## src/rtl/sext_arbiter_if.sv

```systemverilog
// Handshake bundle between the decode-stage requesters, the response consumer and the shared sign extender.
// Define SEXT_ARB_ZEXT_EN to add the per-request zero-extend qualifiers.
interface sext_arbiter_if #(
    parameter int IMM_W  = 14,
    parameter int DATA_W = 16
);
    logic              req0_valid;
    logic [IMM_W-1:0]  req0_imm;
    logic              req0_ready;
    logic              req1_valid;
    logic [IMM_W-1:0]  req1_imm;
    logic              req1_ready;
`ifdef SEXT_ARB_ZEXT_EN
    logic              req0_zext;
    logic              req1_zext;
`endif
    logic [IMM_W-1:0]  sext_in;
    logic [DATA_W-1:0] sext_out;
    logic              rsp_valid;
    logic [DATA_W-1:0] rsp_data;
    logic              rsp_id;
    logic              rsp_ready;

    // master: requesters, consumer and extender; slave: the arbiter
    modport master (
`ifdef SEXT_ARB_ZEXT_EN
        output req0_zext, req1_zext,
`endif
        output req0_valid, req0_imm, req1_valid, req1_imm, sext_out, rsp_ready,
        input  req0_ready, req1_ready, sext_in, rsp_valid, rsp_data, rsp_id
    );

    modport slave (
`ifdef SEXT_ARB_ZEXT_EN
        input  req0_zext, req1_zext,
`endif
        input  req0_valid, req0_imm, req1_valid, req1_imm, sext_out, rsp_ready,
        output req0_ready, req1_ready, sext_in, rsp_valid, rsp_data, rsp_id
    );
endinterface

```

## src/rtl/sext_arbiter.sv

```systemverilog
// Round-robin arbiter sharing one sign-extension unit between the branch-offset (0) and ALU-immediate (1) paths.
// Optional SEXT_ARB_ZEXT_EN: requests flagged zext load the zero-extended immediate instead of sext_out.
module sext_arbiter #(
    parameter int IMM_W  = 14,
    parameter int DATA_W = 16
) (
    input logic          clk,
    input logic          reset,
    sext_arbiter_if.slave bus
);
    // state | meaning
    // EMPTY | response register holds nothing, any request may be granted
    // FULL  | response register holds a result; a grant needs rsp_ready this cycle
    typedef enum logic {
        EMPTY = 1'b0,
        FULL  = 1'b1
    } state_t;

    localparam int EXT_W = DATA_W - IMM_W;

    state_t            state_q, state_d;
    logic              last_q;
    logic              grant0, grant1, any_grant, can_accept;
    logic [IMM_W-1:0]  grant_imm, hold_q;
    logic [DATA_W-1:0] load_data, rsp_data_q;
    logic              rsp_id_q;

    always_ff @(posedge clk) begin
        if (reset) begin
            state_q    <= EMPTY;
            last_q     <= 1'b1;
            hold_q     <= '0;
            rsp_data_q <= '0;
            rsp_id_q   <= 1'b0;
        end else begin
            state_q <= state_d;
            if (any_grant) begin
                last_q     <= grant1;
                hold_q     <= grant_imm;
                rsp_data_q <= load_data;
                rsp_id_q   <= grant1;
            end
        end
    end

    always_comb begin
        state_d    = state_q;
        grant0     = 1'b0;
        grant1     = 1'b0;
        can_accept = (state_q == EMPTY) || bus.rsp_ready;
        // last_q=1 means requester 1 won last, so requester 0 wins a tie
        if (!reset && can_accept) begin
            if (bus.req0_valid && bus.req1_valid) begin
                grant0 = last_q;
                grant1 = !last_q;
            end else begin
                grant0 = bus.req0_valid;
                grant1 = bus.req1_valid;
            end
        end
        any_grant = grant0 || grant1;
        if (any_grant) begin
            state_d = FULL;
        end else if (state_q == FULL && bus.rsp_ready) begin
            state_d = EMPTY;
        end
        grant_imm = grant1 ? bus.req1_imm : bus.req0_imm;
        load_data = bus.sext_out;
`ifdef SEXT_ARB_ZEXT_EN
        if ((grant0 && bus.req0_zext) || (grant1 && bus.req1_zext)) begin
            load_data = {{EXT_W{1'b0}}, grant_imm};
        end
`endif
    end

    // sext_in parks on the last granted operand so the extender input does not toggle when idle
    assign bus.sext_in    = any_grant ? grant_imm : hold_q;
    assign bus.req0_ready = grant0;
    assign bus.req1_ready = grant1;
    assign bus.rsp_valid  = (state_q == FULL);
    assign bus.rsp_data   = rsp_data_q;
    assign bus.rsp_id     = rsp_id_q;
endmodule

```

## src/flat_wrapper.sv

```systemverilog
// flat-port wrapper written by rule: the top's interface ports become plain ports
module sext_arbiter_flat 
#(
    parameter int IMM_W  = 14,
    parameter int DATA_W = 16
)
  (clk, reset, bus_req0_valid, bus_req0_imm, bus_req1_valid, bus_req1_imm, bus_sext_out, bus_rsp_ready, bus_req0_ready, bus_req1_ready, bus_sext_in, bus_rsp_valid, bus_rsp_data, bus_rsp_id);
  sext_arbiter_if #(.IMM_W(IMM_W), .DATA_W(DATA_W)) bus_i ();
  input logic clk;
  input logic reset;
  input wire logic [$bits(bus_i.req0_valid)-1:0] bus_req0_valid;
  input wire logic [$bits(bus_i.req0_imm)-1:0] bus_req0_imm;
  input wire logic [$bits(bus_i.req1_valid)-1:0] bus_req1_valid;
  input wire logic [$bits(bus_i.req1_imm)-1:0] bus_req1_imm;
  input wire logic [$bits(bus_i.sext_out)-1:0] bus_sext_out;
  input wire logic [$bits(bus_i.rsp_ready)-1:0] bus_rsp_ready;
  output wire logic [$bits(bus_i.req0_ready)-1:0] bus_req0_ready;
  output wire logic [$bits(bus_i.req1_ready)-1:0] bus_req1_ready;
  output wire logic [$bits(bus_i.sext_in)-1:0] bus_sext_in;
  output wire logic [$bits(bus_i.rsp_valid)-1:0] bus_rsp_valid;
  output wire logic [$bits(bus_i.rsp_data)-1:0] bus_rsp_data;
  output wire logic [$bits(bus_i.rsp_id)-1:0] bus_rsp_id;
  assign bus_i.req0_valid = bus_req0_valid;
  assign bus_i.req0_imm = bus_req0_imm;
  assign bus_i.req1_valid = bus_req1_valid;
  assign bus_i.req1_imm = bus_req1_imm;
  assign bus_i.sext_out = bus_sext_out;
  assign bus_i.rsp_ready = bus_rsp_ready;
  assign bus_req0_ready = bus_i.req0_ready;
  assign bus_req1_ready = bus_i.req1_ready;
  assign bus_sext_in = bus_i.sext_in;
  assign bus_rsp_valid = bus_i.rsp_valid;
  assign bus_rsp_data = bus_i.rsp_data;
  assign bus_rsp_id = bus_i.rsp_id;
  sext_arbiter #(.IMM_W(IMM_W), .DATA_W(DATA_W)) u_core (.clk(clk), .reset(reset), .bus(bus_i));
endmodule
```

## config.mk

```make
export PLATFORM = ihp-sg13g2
export DESIGN_NAME = sext_arbiter_flat
export DESIGN_NICKNAME = d
export VERILOG_FILES = /design/src/rtl/sext_arbiter_if.sv /design/src/rtl/sext_arbiter.sv /design/src/flat_wrapper.sv
export SDC_FILE = /design/constraint.sdc
export NUM_CORES = 1
export LEC_CHECK = 0
export BUFFER_PORTS_ARGS = -buffer_cell sg13g2_buf_2
export CAP_MARGIN = 15
export CELL_PAD_IN_SITES_DETAIL_PLACEMENT = 0
export CELL_PAD_IN_SITES_GLOBAL_PLACEMENT = 1
export CORE_AREA = 22 22 128 131
export CTS_CLUSTER_SIZE = 8
export DETAILED_ROUTE_END_ITERATION = 12
export DIE_AREA = 0 0 150 153
export GPL_TIMING_DRIVEN = 0
export PLACE_DENSITY = 0.74
export SETUP_SLACK_MARGIN = 0.5
export SYNTH_ARGS = -nofsm -noshare
export SYNTH_HDL_FRONTEND = slang
export SYNTH_SLANG_ARGS = --single-unit
```

## constraint.sdc

```tcl
create_clock -name clk -period 1 [get_ports clk]
set_input_delay 0.15 -clock clk [delete_from_list [all_inputs] [get_ports clk]]
set_output_delay 0.15 -clock clk [all_outputs]
set_load 0.02 [all_outputs]
```

# Yosys cells after proc, flatten, opt, wreduce, memory -nomap -nowiden

Cells that the tools add are included.

Bits in read-only memories: 0
Memories kept: 0
Bits in writable memories: 0
Word-level logic and storage cells: 22
Output and inout port bits: 34
Input bits: 49
Register bits after elaboration: 33
Bits in latches: 0

Reductions and logical operators: 8
Shifts and indexed selects: 0
Div/mod/pow operators: 0
Bitwise gates (word level): 1
Magnitude comparators: 0
Add/subtract/negate cells: 0
Mux-type cells: 8
Multipliers: 0
Equal/unequal tests: 0

Operators by type and width:

| cell                | count |
|---|---|
| $mux W14            | 2 |
| $mux W1             | 6 |
| $logic_and A1 B1 Y1 | 3 |
| $logic_not A1 Y1    | 2 |
| $logic_or A1 B1 Y1  | 2 |
| $reduce_bool A2 Y1  | 1 |
| $not A1 Y1          | 1 |

# Depth between registers and ports, before layout

Gate-level depths: netlist (run 1).

Depth after elaboration: 6
Mapped depth: 6
Mapped depth without buffers: 4

# Worst setup path before layout (run 1)

No wires, ideal clock.

Kind: reg-to-output
Start point: register u_core.state_q, in the netlist u_core.bus.rsp_valid
End point: output port bus_sext_in[12]
Required time: 850 ps
Arrival: 1014 ps
Buffers on the path: 0
Slack: -164 ps
Stages on the path, launching flop included: 5
Cells stage by stage: dfrbpq_1 -> nor2b_1 -> nor4_1 -> nand2_1 -> nand2_1

Word-level cells in the longest chain between the ends: 6
Elaborated cells between the ends (all ways): 8
Classes of those cells: mux (4); bitwise (1); reduce/logical (3)

Ends and longest elaborated chain:

| element                | RTL line           | RTL |
|---|---|---|
| start, declared        | sext_arbiter.sv:21 | `state_t state_q, state_d;` |
| start signal, assigned | sext_arbiter.sv:36 | `state_q <= state_d;` |
| $not A1 Y1             | sext_arbiter.sv:50 | `can_accept = (state_q == EMPTY) \|\| bus.rsp_ready;` |
| $logic_or A1 B1 Y1     | sext_arbiter.sv:50 |  |
| $logic_and A1 B1 Y1    | sext_arbiter.sv:52 | `if (!reset && can_accept) begin` |
| $mux W1                | sext_arbiter.sv:52 |  |
| via bus_req0_ready     | flat_wrapper.sv:17 | `output wire logic [$bits(bus_i.req0_ready)-1:0] bus_req0_ready;` |
| $logic_or A1 B1 Y1     | sext_arbiter.sv:61 | `any_grant = grant0 \|\| grant1;` |
| $mux W14               | sext_arbiter.sv:77 | `assign bus.sext_in = any_grant ? grant_imm : hold_q;` |
| end, declared          | flat_wrapper.sv:19 | `output wire logic [$bits(bus_i.sext_in)-1:0] bus_sext_in;` |

The timed path passes the listed nets, and every way through them passes these cells.

# Worst setup path after layout (run 1)

Start point: register u_core.last_q
End point: output port bus_sext_in[9]

Word-level cells in the longest chain between the ends: 5
Elaborated cells between the ends (all ways): 8
Classes of those cells: mux (6); reduce/logical (2)

Ends and longest elaborated chain:

| element                                               | RTL line                               | RTL |
|---|---|---|
| start, declared                                       | sext_arbiter.sv:22                     | `logic last_q;` |
| start signal, assigned                                | sext_arbiter.sv:38                     | `last_q <= grant1;` |
| $logic_not A1 Y1                                      | sext_arbiter.sv:55                     | `grant1 = !last_q;` |
| $mux W1                                               | sext_arbiter.sv:53                     | `if (bus.req0_valid && bus.req1_valid) begin` |
| $mux W1                                               | sext_arbiter.sv:52                     |  |
| $mux W14 / $logic_or A1 B1 Y1 (equally long branches) | sext_arbiter.sv:67, sext_arbiter.sv:61 |  |
| $mux W14 *                                            | sext_arbiter.sv:77                     |  |

Mark *: on every way between the ends. The rest lies on a longest branch, timed or not.

==> results of run 1 <==
-- worst min-delay path by stage --
| stage | startpoint | end | slack (ns) | cells after the start |
|---|---|---|---|---|
| after detailed placement | u_core.bus.rsp_data[6]$_SDFFE_PP0P_ | u_core.bus.rsp_data[6]$_SDFFE_PP0P_ | 0.30 | 2 |
| final | bus_sext_out[0] | u_core.bus.rsp_data[0]$_SDFFE_PP0P_ | 0.09 | 3 |
| after global routing | bus_sext_out[2] | u_core.bus.rsp_data[2]$_SDFFE_PP0P_ | 0.07 | 3 |
| after global placement | u_core.bus.rsp_id$_SDFFE_PP0P_ | u_core.bus.rsp_id$_SDFFE_PP0P_ | 0.29 | 2 |
| after floorplan | bus_sext_out[0] | u_core.bus.rsp_data[0]$_SDFFE_PP0P_ | 0.26 | 2 |
| after CTS | bus_sext_out[1] | u_core.bus.rsp_data[1]$_SDFFE_PP0P_ | 0.08 | 3 |
-- sequential cells by signal, indices dropped and copies added, names as in the netlist --
register              cells
u_core.last_q             1
u_core.bus.rsp_valid      1
u_core.bus.rsp_id         1
u_core.bus.rsp_data      16
u_core.hold_q            14
-- layout make-up --
type                    count  area [um2]  area share (%)
inverters                  30       170.6           2.697
clock buffers               9       130.6           2.065
tie cells                  33       239.5           3.787
clock inverters             7       38.10          0.6024
flip-flops and latches     33        1651           26.10
plain buffers              14       402.8           6.368
multi-input cells         136        1520           24.04
repair buffers            146        2172           34.34
-- power breakdown --
group | internal (mW) | switching [mW]
logic | 0.600 | 0.377
registers | 1.90 | 0.0370
clock network | 0.350 | 0.337
total | 2.85 | 0.751
-- cell usage after synthesis --
| master | count |
|---|---|
| tiehi | 1 |
| dfrbpq_1 | 33 |
| buf_4 | 2 |
| buf_1 | 5 |
| buf_2 | 6 |
| mux2_1 | 13 |
| a21oi_2 | 4 |
| nand4_1 | 1 |
| and4_1 | 1 |
| nor3_2 | 1 |
| inv_1 | 29 |
| nor3_1 | 1 |
| nor4_1 | 2 |
| nor2b_1 | 2 |
| nand3b_1 | 1 |
| nand2_1 | 20 |
| and2_1 | 1 |
| inv_2 | 1 |
| a21oi_1 | 42 |
| nand2b_2 | 1 |
| nand2b_1 | 16 |
| o21ai_1 | 15 |
| buf_16 | 1 |
| nor2_1 | 15 |
-- metal layers --
layer / vias up / global-route usage (%)
Metal2: 825 / 12.83
Metal4: 0 / 0
Metal3: 11 / 9.220
Metal1: 1072 / -
Metal5: - / 0
-- stage by stage --
step | power (mW) | util (%) | hold slack, ns | setup WS, ns | setup TNS, ns
final | 3.600 | 56.59 | 0.09355 | -0.3185 | -9.507
after global routing | 3.755 | 56.59 | 0.06791 | -0.4192 | -13.19
after CTS | 3.530 | 53.18 | 0.08433 | -0.3282 | -9.054
after detailed placement | 2.510 | 40.83 | 0.2961 | -0.6384 | -20.06
after global placement | 2.483 | 39.92 | 0.2897 | -0.1724 | -2.014
after floorplan | 2.278 | - | 0.2558 | 0.02431 | 0
-- cell families (layout without fill, tap and decap cells) --
group           count (synthesis)  after routing  share of synthesized area (%)
compound gates                 61             61                          17.48
other cells                     1             33                         0.2205
mux                            13             13                          7.166
simple gates                   62             62                          15.99
flops                          33             33                          49.12
buf+inv                        44            206                          10.03
-- repair_timing --
item,CTS,global route
hold endpoints to repair,0,0
pin swaps,8,21
setup endpoints to repair,66,67
setup buffers,38,12
resized for setup,103,36
-- worst register-to-register path, delay by kind of cell, from the launching register on --
family	cells	stage delay (ns)
AOI/OAI and AO/OA	2	0.13
buffers and inverters	8	0.58
DFF	1	0.19
and+or+nand+nor	2	0.21
==> results.md, run 1 <==
* Critical Path End: bus_sext_in[9]
* Metal3 Wirelength at 4.220 mm
* Total CTS buffers at 9
* Peak Freq at ~760 MHz
* CTS tree: built
* Leading area contributor after synthesis: dfrbpq_1
* Maximum net fanout on the critical path at 8
* Mean Syn Cell Area at 15.38 um2
* R2r setup slk at -0.24 ns
* N_taps at 0
* Worst Setup Slack, final at -0.3185 ns
* Buf+Inv Stages, Crit Path at 4
* Largest net degree at the start of global routing at 9
* Dpl cells at 342
* ANT cells at 0
* IO Port Bufs at a little over 80
* Core Box Area at 11180 um2
* Routed vias/inst at around 4.7
* Share of cells above drive strength 1 at roughly 46%
* First-pass GRT wire length at 13.37 mm
* Max-fanout violation count at 0
* Kind of critical path: register to primary output
* Post-Syn Instances at 214
* Pwr dens at 569.2 nW/um2
* Worst flop-to-flop path endpoint: u_core.hold_q[3]$_SDFF_PP0_
* IO Pins at 83
* Status: complete, but fails checks
* Sequential fraction of the synthesis area at 49.12%
* Initial antenna violation count at 0
* Antenna Violating Nets Remaining at 0
* R2R cell count at 12
* Synth area leaders: dfrbpq_1 49%, a21oi_1 12%, mux2_1 7.2%
* #FFs+latches synth at 33
* Commonest cells after routing, fill and taps aside: 57 x buf_2, 43 x buf_1, 42 x buf_8
* Reg-to-Reg Start: u_core.bus.rsp_valid$_SDFFE_PP0P_
* Slowest cell delay on critical path at 0.20 ns
* Data required, critical path at between 0.8 and 0.9 ns
* Skew-Pair Late Insertion Delay at 0.22 ns
* DR WL/cell at 22.70 um
* Gp weighted congestion at around 0.55
* RSZ-0062 raised after global routing: yes
* Final #Nets at 452
* Stages on worst setup path at 8
* Non-Filler Instances at 408
* Area Growth Syn to Fin at 92.17%
* Clock slew at reported path FFs at 0.04 ns
* CP max stage cell: dfrbpq_2
* Initial DRC Count at 41
* Crit path cell chain: nand2_2 > nand4_1 > buf_4 > buf_16 > buf_16 > mux2_1 > a21oi_2 > buf_8
* Worst path arrival time at between 1 and 1.5 ns
* H-tree lvl count at 3
* Critical path startpoint: u_core.last_q$_SDFFE_PP1P_
* Metal4 wire length at about 34 um
* Maximum clock path buffer count at 2
* CP top delay family: buffers and inverters
* Initial core utilization at ~29%
* Final Cell Area at 6325 um2
* Lkg Pwr at 371.1 nW
* Slew margin rel. at between 90% and 100%
* Syn Std Cell Area at 3291 um2
* Commonest non-fill, non-tap cell in the layout: buf_2
* Layout fillers at 617
* CTS Hold Bufs at 0
* Yosys top cell area share at 49.12%
* DIE AREA at 22950 um2
* Rows at 28
* Unique masters post-synth at 24
* Clock Skews at 0.002421 ns
* Post-detail-place hpwl at roughly 6.9 mm
* Worst-Margin Slew at between 0.2 and 0.25 ns
* Cell repeated most along the worst path: buf_16
* Worst IR Drop VDD at 4.152 mV
* Total gr overflow at 0
* DR top layer: Metal4
* Final Hold Fails at 0
* Via count at 1908
* Clock Root Buffer: buf_4
* Violated checks: negative setup slack
* Area after DPL at 4563 um2
* Crit share post-route at 131.9%
* Post-layout min period at ~1.3 ns
* GRT Overall Usage at approximately 5.4%
* Clock net sink count at 33
* Setup violators final at 46
* First-pass iteration count of the detailed router at 4
* Post-Route WL at 9.263 mm
* DRC Markers at 0
* Hold Path Class: input pin to register
* Chip width at 150 um
* Vias in the first global route at ~2000
* Die Y at 153 um
* Max Cap Viol at 0
* Startpoint Class: register
* Worst setup EP type: primary output
* Synth Warn # at 1
* Wire length on Metal2 at 5.008 mm
* Final Max Tran Viols at 0
Note: power is estimated with default switching activity, not from simulation.
==> run 2: changes to the inputs <==
--- a/config.mk
+++ b/config.mk
@@ -9,12 +9,12 @@
 export CAP_MARGIN = 15
 export CELL_PAD_IN_SITES_DETAIL_PLACEMENT = 0
 export CELL_PAD_IN_SITES_GLOBAL_PLACEMENT = 1
-export CORE_AREA = 22 22 128 131
+export CORE_AREA = 22 22 118 121
 export CTS_CLUSTER_SIZE = 8
 export DETAILED_ROUTE_END_ITERATION = 12
-export DIE_AREA = 0 0 150 153
+export DIE_AREA = 0 0 140 143
 export GPL_TIMING_DRIVEN = 0
-export PLACE_DENSITY = 0.74
+export PLACE_DENSITY = 0.86
 export SETUP_SLACK_MARGIN = 0.5
 export SYNTH_ARGS = -nofsm -noshare
 export SYNTH_HDL_FRONTEND = slang
==> results.md, run 2 (same netlist as run 1, synthesis figures left out) <==
* Die Y at 143 um
* DRC Markers at 0
* Total gr overflow at 0
* Chip width at 140 um
* Worst path arrival time at ~1.5 ns
* Rows at 26
* Maximum net fanout on the critical path at 8
* IO Port Bufs at between 80 and 90
* Clock Skews at roughly 0.0023 ns
* N_taps at 0
* First-pass GRT wire length at 14.82 mm
* Data required, critical path at between 1 and 1.5 ns
* Post-layout min period at 1.361 ns
* Peak Freq at 734.7 MHz
* Cell repeated most along the worst path: buf_1
* Setup violators final at 46
* Area after DPL at 4563 um2
* Kind of critical path: register to register
* Hold Path Class: input pin to register
* Area Growth Syn to Fin at 95.15%
* Crit share post-route at 136.1%
* Pre-CTS setup slack at -0.6132 ns
* Maximum clock path buffer count at 2
* H-tree lvl count at 3
* CTS Hold Bufs at 0
* Clock net sink count at 33
* Skew-Pair Late Insertion Delay at approximately 0.22 ns
* Layout fillers at roughly 450
* Crit path cell chain: nor2b_2 > nor3_2 > buf_1 > buf_1 > buf_1 > buf_1 > buf_1 > buf_2 > buf_8 > buf_16 > buf_16 > o21ai_1 > a21oi_1
* Initial DRC Count at 75
* Share of cells above drive strength 1 at 45.13%
* Antenna Violating Nets Remaining at 0
* Max Cap Viol at 0
* RSZ-0062 raised after global routing: yes
* Dpl cells at 342
* Pwr dens at 564.7 nW/um2
* Slew margin rel. at 91.30%
* Final #Nets at 465
* Worst setup EP type: register
* Final Hold Fails at 0
* Gp weighted congestion at 0.5524
* Clock slew at reported path FFs at 0.04 ns
* Commonest cells after routing, fill and taps aside: 56 x buf_1, 56 x buf_2, 45 x buf_8
* DIE AREA at between 20000 and 25000 um2
* Initial core utilization at about a third
* Worst IR Drop VDD at 4.842 mV
* First-pass iteration count of the detailed router at 4
* Via count at 2042
* Post-detail-place hpwl at 6.979 mm
* GRT Overall Usage at 6.929%
* ANT cells at 0
* Total CTS buffers at 9
* CP max stage cell: dfrbpq_2
* Final Max Tran Viols at 0
* Initial antenna violation count at 0
* Buf+Inv Stages, Crit Path at 9
* Startpoint Class: register
* CP top delay family: buffers and inverters
* Lkg Pwr at between 200 and 300 nW
* R2r setup slk at -0.36 ns
* Final Cell Area at 6423 um2
* Clock Root Buffer: buf_4
* Worst-Margin Slew at about 0.22 ns
* Vias in the first global route at 2134
* Routed vias/inst at 4.850
* Post-Route WL at 10.10 mm
* Largest net degree at the start of global routing at 9
* Max-fanout violation count at 0
* Violated checks: negative setup slack
* Worst Setup Slack, final at -0.3612 ns
* Status: complete, but fails checks
* IO Pins at 83
* Number of flip-flops in the largest register at 16
* Core Box Area at 9388 um2
* CTS tree: built
* DR WL/cell at 23.98 um
* Slowest cell delay on critical path at 0.20 ns
* Non-Filler Instances at about 420
[run 2: cell types whose count changed in the layout (fill, tap and decap cells not counted), moves of 2 or more]
cell	before	now
nor2_1	8	3
dfrbpq_2	19	17
buf_8	42	45
dfrbpq_1	14	16
buf_1	43	56
nor2_2	7	12
[run 2: final timing paths]
kind | from | endpoint | depth (start not counted)
hold reg to reg | u_core.bus.rsp_data[6]$_SDFFE_PP0P_ | u_core.bus.rsp_data[6]$_SDFFE_PP0P_ | 2
setup reg to reg | u_core.bus.rsp_valid$_SDFFE_PP0P_ | u_core.hold_q[6]$_SDFF_PP0_ | 13
hold / removal | bus_sext_out[3] | u_core.bus.rsp_data[3]$_SDFFE_PP0P_ | 3
setup / recovery | u_core.bus.rsp_valid$_SDFFE_PP0P_ | u_core.hold_q[6]$_SDFF_PP0_ | 13
[run 2: worst register-to-register path, stage by stage (launching register included)]
cell and delay, ns:
dfrbpq_2 0.20, nor2b_2 0.09, nor3_2 0.13, buf_1 0.10, buf_1 0.07, buf_1 0.07
buf_1 0.07, buf_1 0.07, buf_2 0.08, buf_8 0.07, buf_16 0.07, buf_16 0.07
o21ai_1 0.07, a21oi_1 0.08
[run 2: area by class of cell]
cell class	instances	area [um2]	share of cell area, %
Clock inverter	7	38.10	0.5932
Inverter	30	170.6	2.655
Clock buffer	9	130.6	2.034
Tie cell	33	239.5	3.729
Buffer	14	381.0	5.932
Sequential cell	33	1647	25.65
Multi-Input combinational cell	136	1526	23.76
Timing Repair Buffer	159	2290	35.65
[run 2: repair_timing]
item                       4_1_cts  5_1_grt
gates resized for setup        111       29
setup endpoints to repair       67       67
setup buffers                   48       15
pin swaps                       27       17
[run 2: report_power, final]
group / switching, mW / internal (mW) / total, mW
Sequential: 0.0399 / 1.90 / 1.94
Combinational: 0.395 / 0.605 / 1.00
Clock: 0.340 / 0.350 / 0.690
[run 2: through the flow]
stage               hold slack, ns  util [%]  total power [mW]  setup TNS (ns)
detailed placement          0.2963     48.61             2.510          -19.61
global placement            0.2913     47.53             2.479          -2.129
floorplan                   0.2558         -             2.278               0
finish                     0.09345     68.42             3.627          -12.42
CTS                        0.07770     64.73             3.555          -10.60
global route               0.07076     68.42             3.778          -16.36
[run 2: layer usage]
layer / vias up / wire [um] / GRT usage (%)
Metal1: 1100 / - / -
Metal2: 897 / 5736 / 18.35
Metal3: 45 / 4105 / 10.45
Metal4: 0 / 255 / 0
Metal5: - / 0 / 0
==> run 3: changes to the inputs <==
--- a/config.mk
+++ b/config.mk
@@ -6,16 +6,15 @@
 export NUM_CORES = 1
 export LEC_CHECK = 0
 export BUFFER_PORTS_ARGS = -buffer_cell sg13g2_buf_2
-export CAP_MARGIN = 15
 export CELL_PAD_IN_SITES_DETAIL_PLACEMENT = 0
 export CELL_PAD_IN_SITES_GLOBAL_PLACEMENT = 1
 export CORE_AREA = 22 22 118 121
 export CTS_CLUSTER_SIZE = 8
 export DETAILED_ROUTE_END_ITERATION = 12
 export DIE_AREA = 0 0 140 143
-export GPL_TIMING_DRIVEN = 0
 export PLACE_DENSITY = 0.86
 export SETUP_SLACK_MARGIN = 0.5
 export SYNTH_ARGS = -nofsm -noshare
 export SYNTH_HDL_FRONTEND = slang
 export SYNTH_SLANG_ARGS = --single-unit
+export TNS_END_PERCENT = 10
==> results.md, run 3 (same netlist as run 1, synthesis figures left out) <==
* Status: complete, but fails checks
* Violated checks: negative setup slack
* Buf+Inv Stages, Crit Path at 3
* Worst-Margin Slew at 0.1828 ns
* Peak Freq at 767.9 MHz
* Worst IR Drop VDD at 6.887 mV
* Startpoint Class: register
* Final Hold Fails at 0
* Setup TNS at -4.288 ns
* Cell repeated most along the worst path: buf_8
* Initial DRC Count at 95
* IO Pins at 83
* Switch Pwr at 0.7261 mW
* DR WL/cell at 20.96 um
* Max-fanout violation count at 0
* DRC Markers at 0
* RSZ-0062 raised after global routing: yes
* Metal4 wire length at roughly 110 um
* Initial core utilization at roughly a third
* Lkg Pwr at 284.8 nW
* Worst Setup Slack, final at -0.3022 ns
* Number of flip-flops in the largest register at 16
* Gp weighted congestion at about 0.56
* Maximum clock path buffer count at 2
* Commonest cells after routing, fill and taps aside: 63 x buf_2, 42 x buf_1, 37 x buf_8
* Total CTS buffers at 9
* Combinational group share of total power at approximately a quarter
* Via count at 1893
* Pwr dens at 602.7 nW/um2
* Pre-CTS setup slack at -0.1345 ns
* Die Y at roughly 140 um
* Largest net degree at the start of global routing at 9
* Max Cap Viol at 0
* IO Port Bufs at between 80 and 90
* Worst setup EP type: primary output
* Clock Root Buffer: buf_4
* Post-detail-place hpwl at 6.234 mm
* Initial antenna violation count at 0
* GRT Overall Usage at ~5.6%
* Post-layout min period at roughly 1.3 ns
* ANT cells at 0
* Vias in the first global route at 1929
* Post-Route WL at 8.321 mm
* Crit path cell chain: nand2_2 > nand4_1 > buf_8 > buf_1 > mux2_1 > a21oi_2 > buf_8
* Switching portion of total power at a little over a fifth
* DIE AREA at 20020 um2
* Final Max Tran Viols at 0
* CP top delay family: buffers and inverters
* Skew-Pair Late Insertion Delay at between 0.2 and 0.25 ns
* Rows at 26
* Crit share post-route at 130.2%
* First-pass iteration count of the detailed router at 4
* Total gr overflow at 0
* Commonest non-fill, non-tap cell in the layout: buf_2
* Worst path arrival time at 1.15 ns
* Hold Path Class: input pin to register
* CP max stage cell: dfrbpq_2
* N_taps at 0
* Reg power frac at 55.9%
* Routed vias/inst at 4.768
* Antenna Violating Nets Remaining at 0
* Share of cells above drive strength 1 at between 30% and 40%
* First-pass GRT wire length at 12.04 mm
* Final #Nets at around 440
* Clock Skews at 0.008422 ns
* P_int at 2.719 mW
* Slew margin rel. at 92.71%
* Clock power frac at between 20% and 30%
* Kind of critical path: register to primary output
* Data required, critical path at ~0.85 ns
* CTS tree: built
* Maximum net fanout on the critical path at 5
* Core Box Area at 9388 um2
* Clock slew at reported path FFs at ~0.050 ns
* Clock net sink count at 33
* Wire length on Metal2 at 4.610 mm
* Metal3 Wirelength at 3.600 mm
* H-tree lvl count at 3
* Chip width at ~140 um
* Area Growth Syn to Fin at 73.70%
* Slowest cell delay on critical path at 0.19 ns
* Setup violators final at 22
run 3: changes by cell type in the layout (fill, tap and decap cells not counted), moves of 4 or more:
cell      change
buf_1        -14
buf_16        -9
nand2_1       +4
dfrbpq_1      +7
nor2_2       -12
buf_2         +7
nor2_1       +12
dfrbpq_2      -7
nand2_2       -4
buf_8         -8
run 3: worst paths after layout:
check / from / endpoint / slack (ns) / cells after the start
setup / recovery: u_core.last_q$_SDFFE_PP1P_ / bus_sext_in[2] / -0.30 / 7
hold / removal: bus_sext_out[1] / u_core.bus.rsp_data[1]$_SDFFE_PP0P_ / 0.1 / 3
setup reg to reg: u_core.last_q$_SDFFE_PP1P_ / u_core.hold_q[2]$_SDFF_PP0_ / -0.13 / 9
hold reg to reg: u_core.bus.rsp_data[5]$_SDFFE_PP0P_ / u_core.bus.rsp_data[5]$_SDFFE_PP0P_ / 0.32 / 2
run 3: routing by layer:
metal   global-route usage [%]  part of all wire (%)  up-vias
Metal5                       0                     0        -
Metal4                       0                   1.3        0
Metal3                   8.861                    43       20
Metal2                   14.32                    55      825
Metal1                       -                     -     1048
run 3: power groups by stage:
stage / sequential [mW] / clock [mW] / combinational [mW]
after floorplan: 1.95 / 0 / 0.292
after detailed placement: 1.93 / 0 / 0.585
after global routing: 1.93 / 0.781 / 0.874
after CTS: 1.92 / 0.725 / 0.724
after global placement: 1.93 / 0 / 0.576
final: 1.93 / 0.704 / 0.814
run 3: metrics by stage:
stage	cell area [um2]	hold slack, ns	power, mW	cells	utilization (%)
final	5717	0.09533	3.446	397	60.90
after global routing	5717	0.07905	3.585	397	60.90
after CTS	5385	0.07854	3.365	394	57.36
after detailed placement	4761	0.2925	2.518	372	50.72
after global placement	4761	0.2897	2.507	372	50.72
after floorplan	3600	0.2558	2.242	246	-
run 3: layout make-up:
| class | instances | area, um2 |
|---|---|---|
| inverters | 30 | 165.1 |
| repair buffers | 149 | 2036 |
| clock inverters | 7 | 38.10 |
| multi-input cells | 136 | 1473 |
| clock buffers | 9 | 130.6 |
| tie cells | 33 | 239.5 |
| fillers | 494 | 3671 |
| flip-flops and latches | 33 | 1635 |
run 3: timing repair:
| item | CTS | global route |
|---|---|---|
| setup buffers | 6 | 3 |
| resized for setup | 38 | 33 |
| hold endpoints to repair | 0 | 0 |
| hold buffers | 0 | 0 |
| pin swaps | 35 | 16 |
| endpoints found under the setup margin | 67 | 67 |
run 3: worst register-to-register path, delay by kind of cell, from the launching register on:
kind,cells,stage delay (ns)
compound gates,1,0.07
simple gates,2,0.18
flops,1,0.19
mux,1,0.15
buf+inv,5,0.42
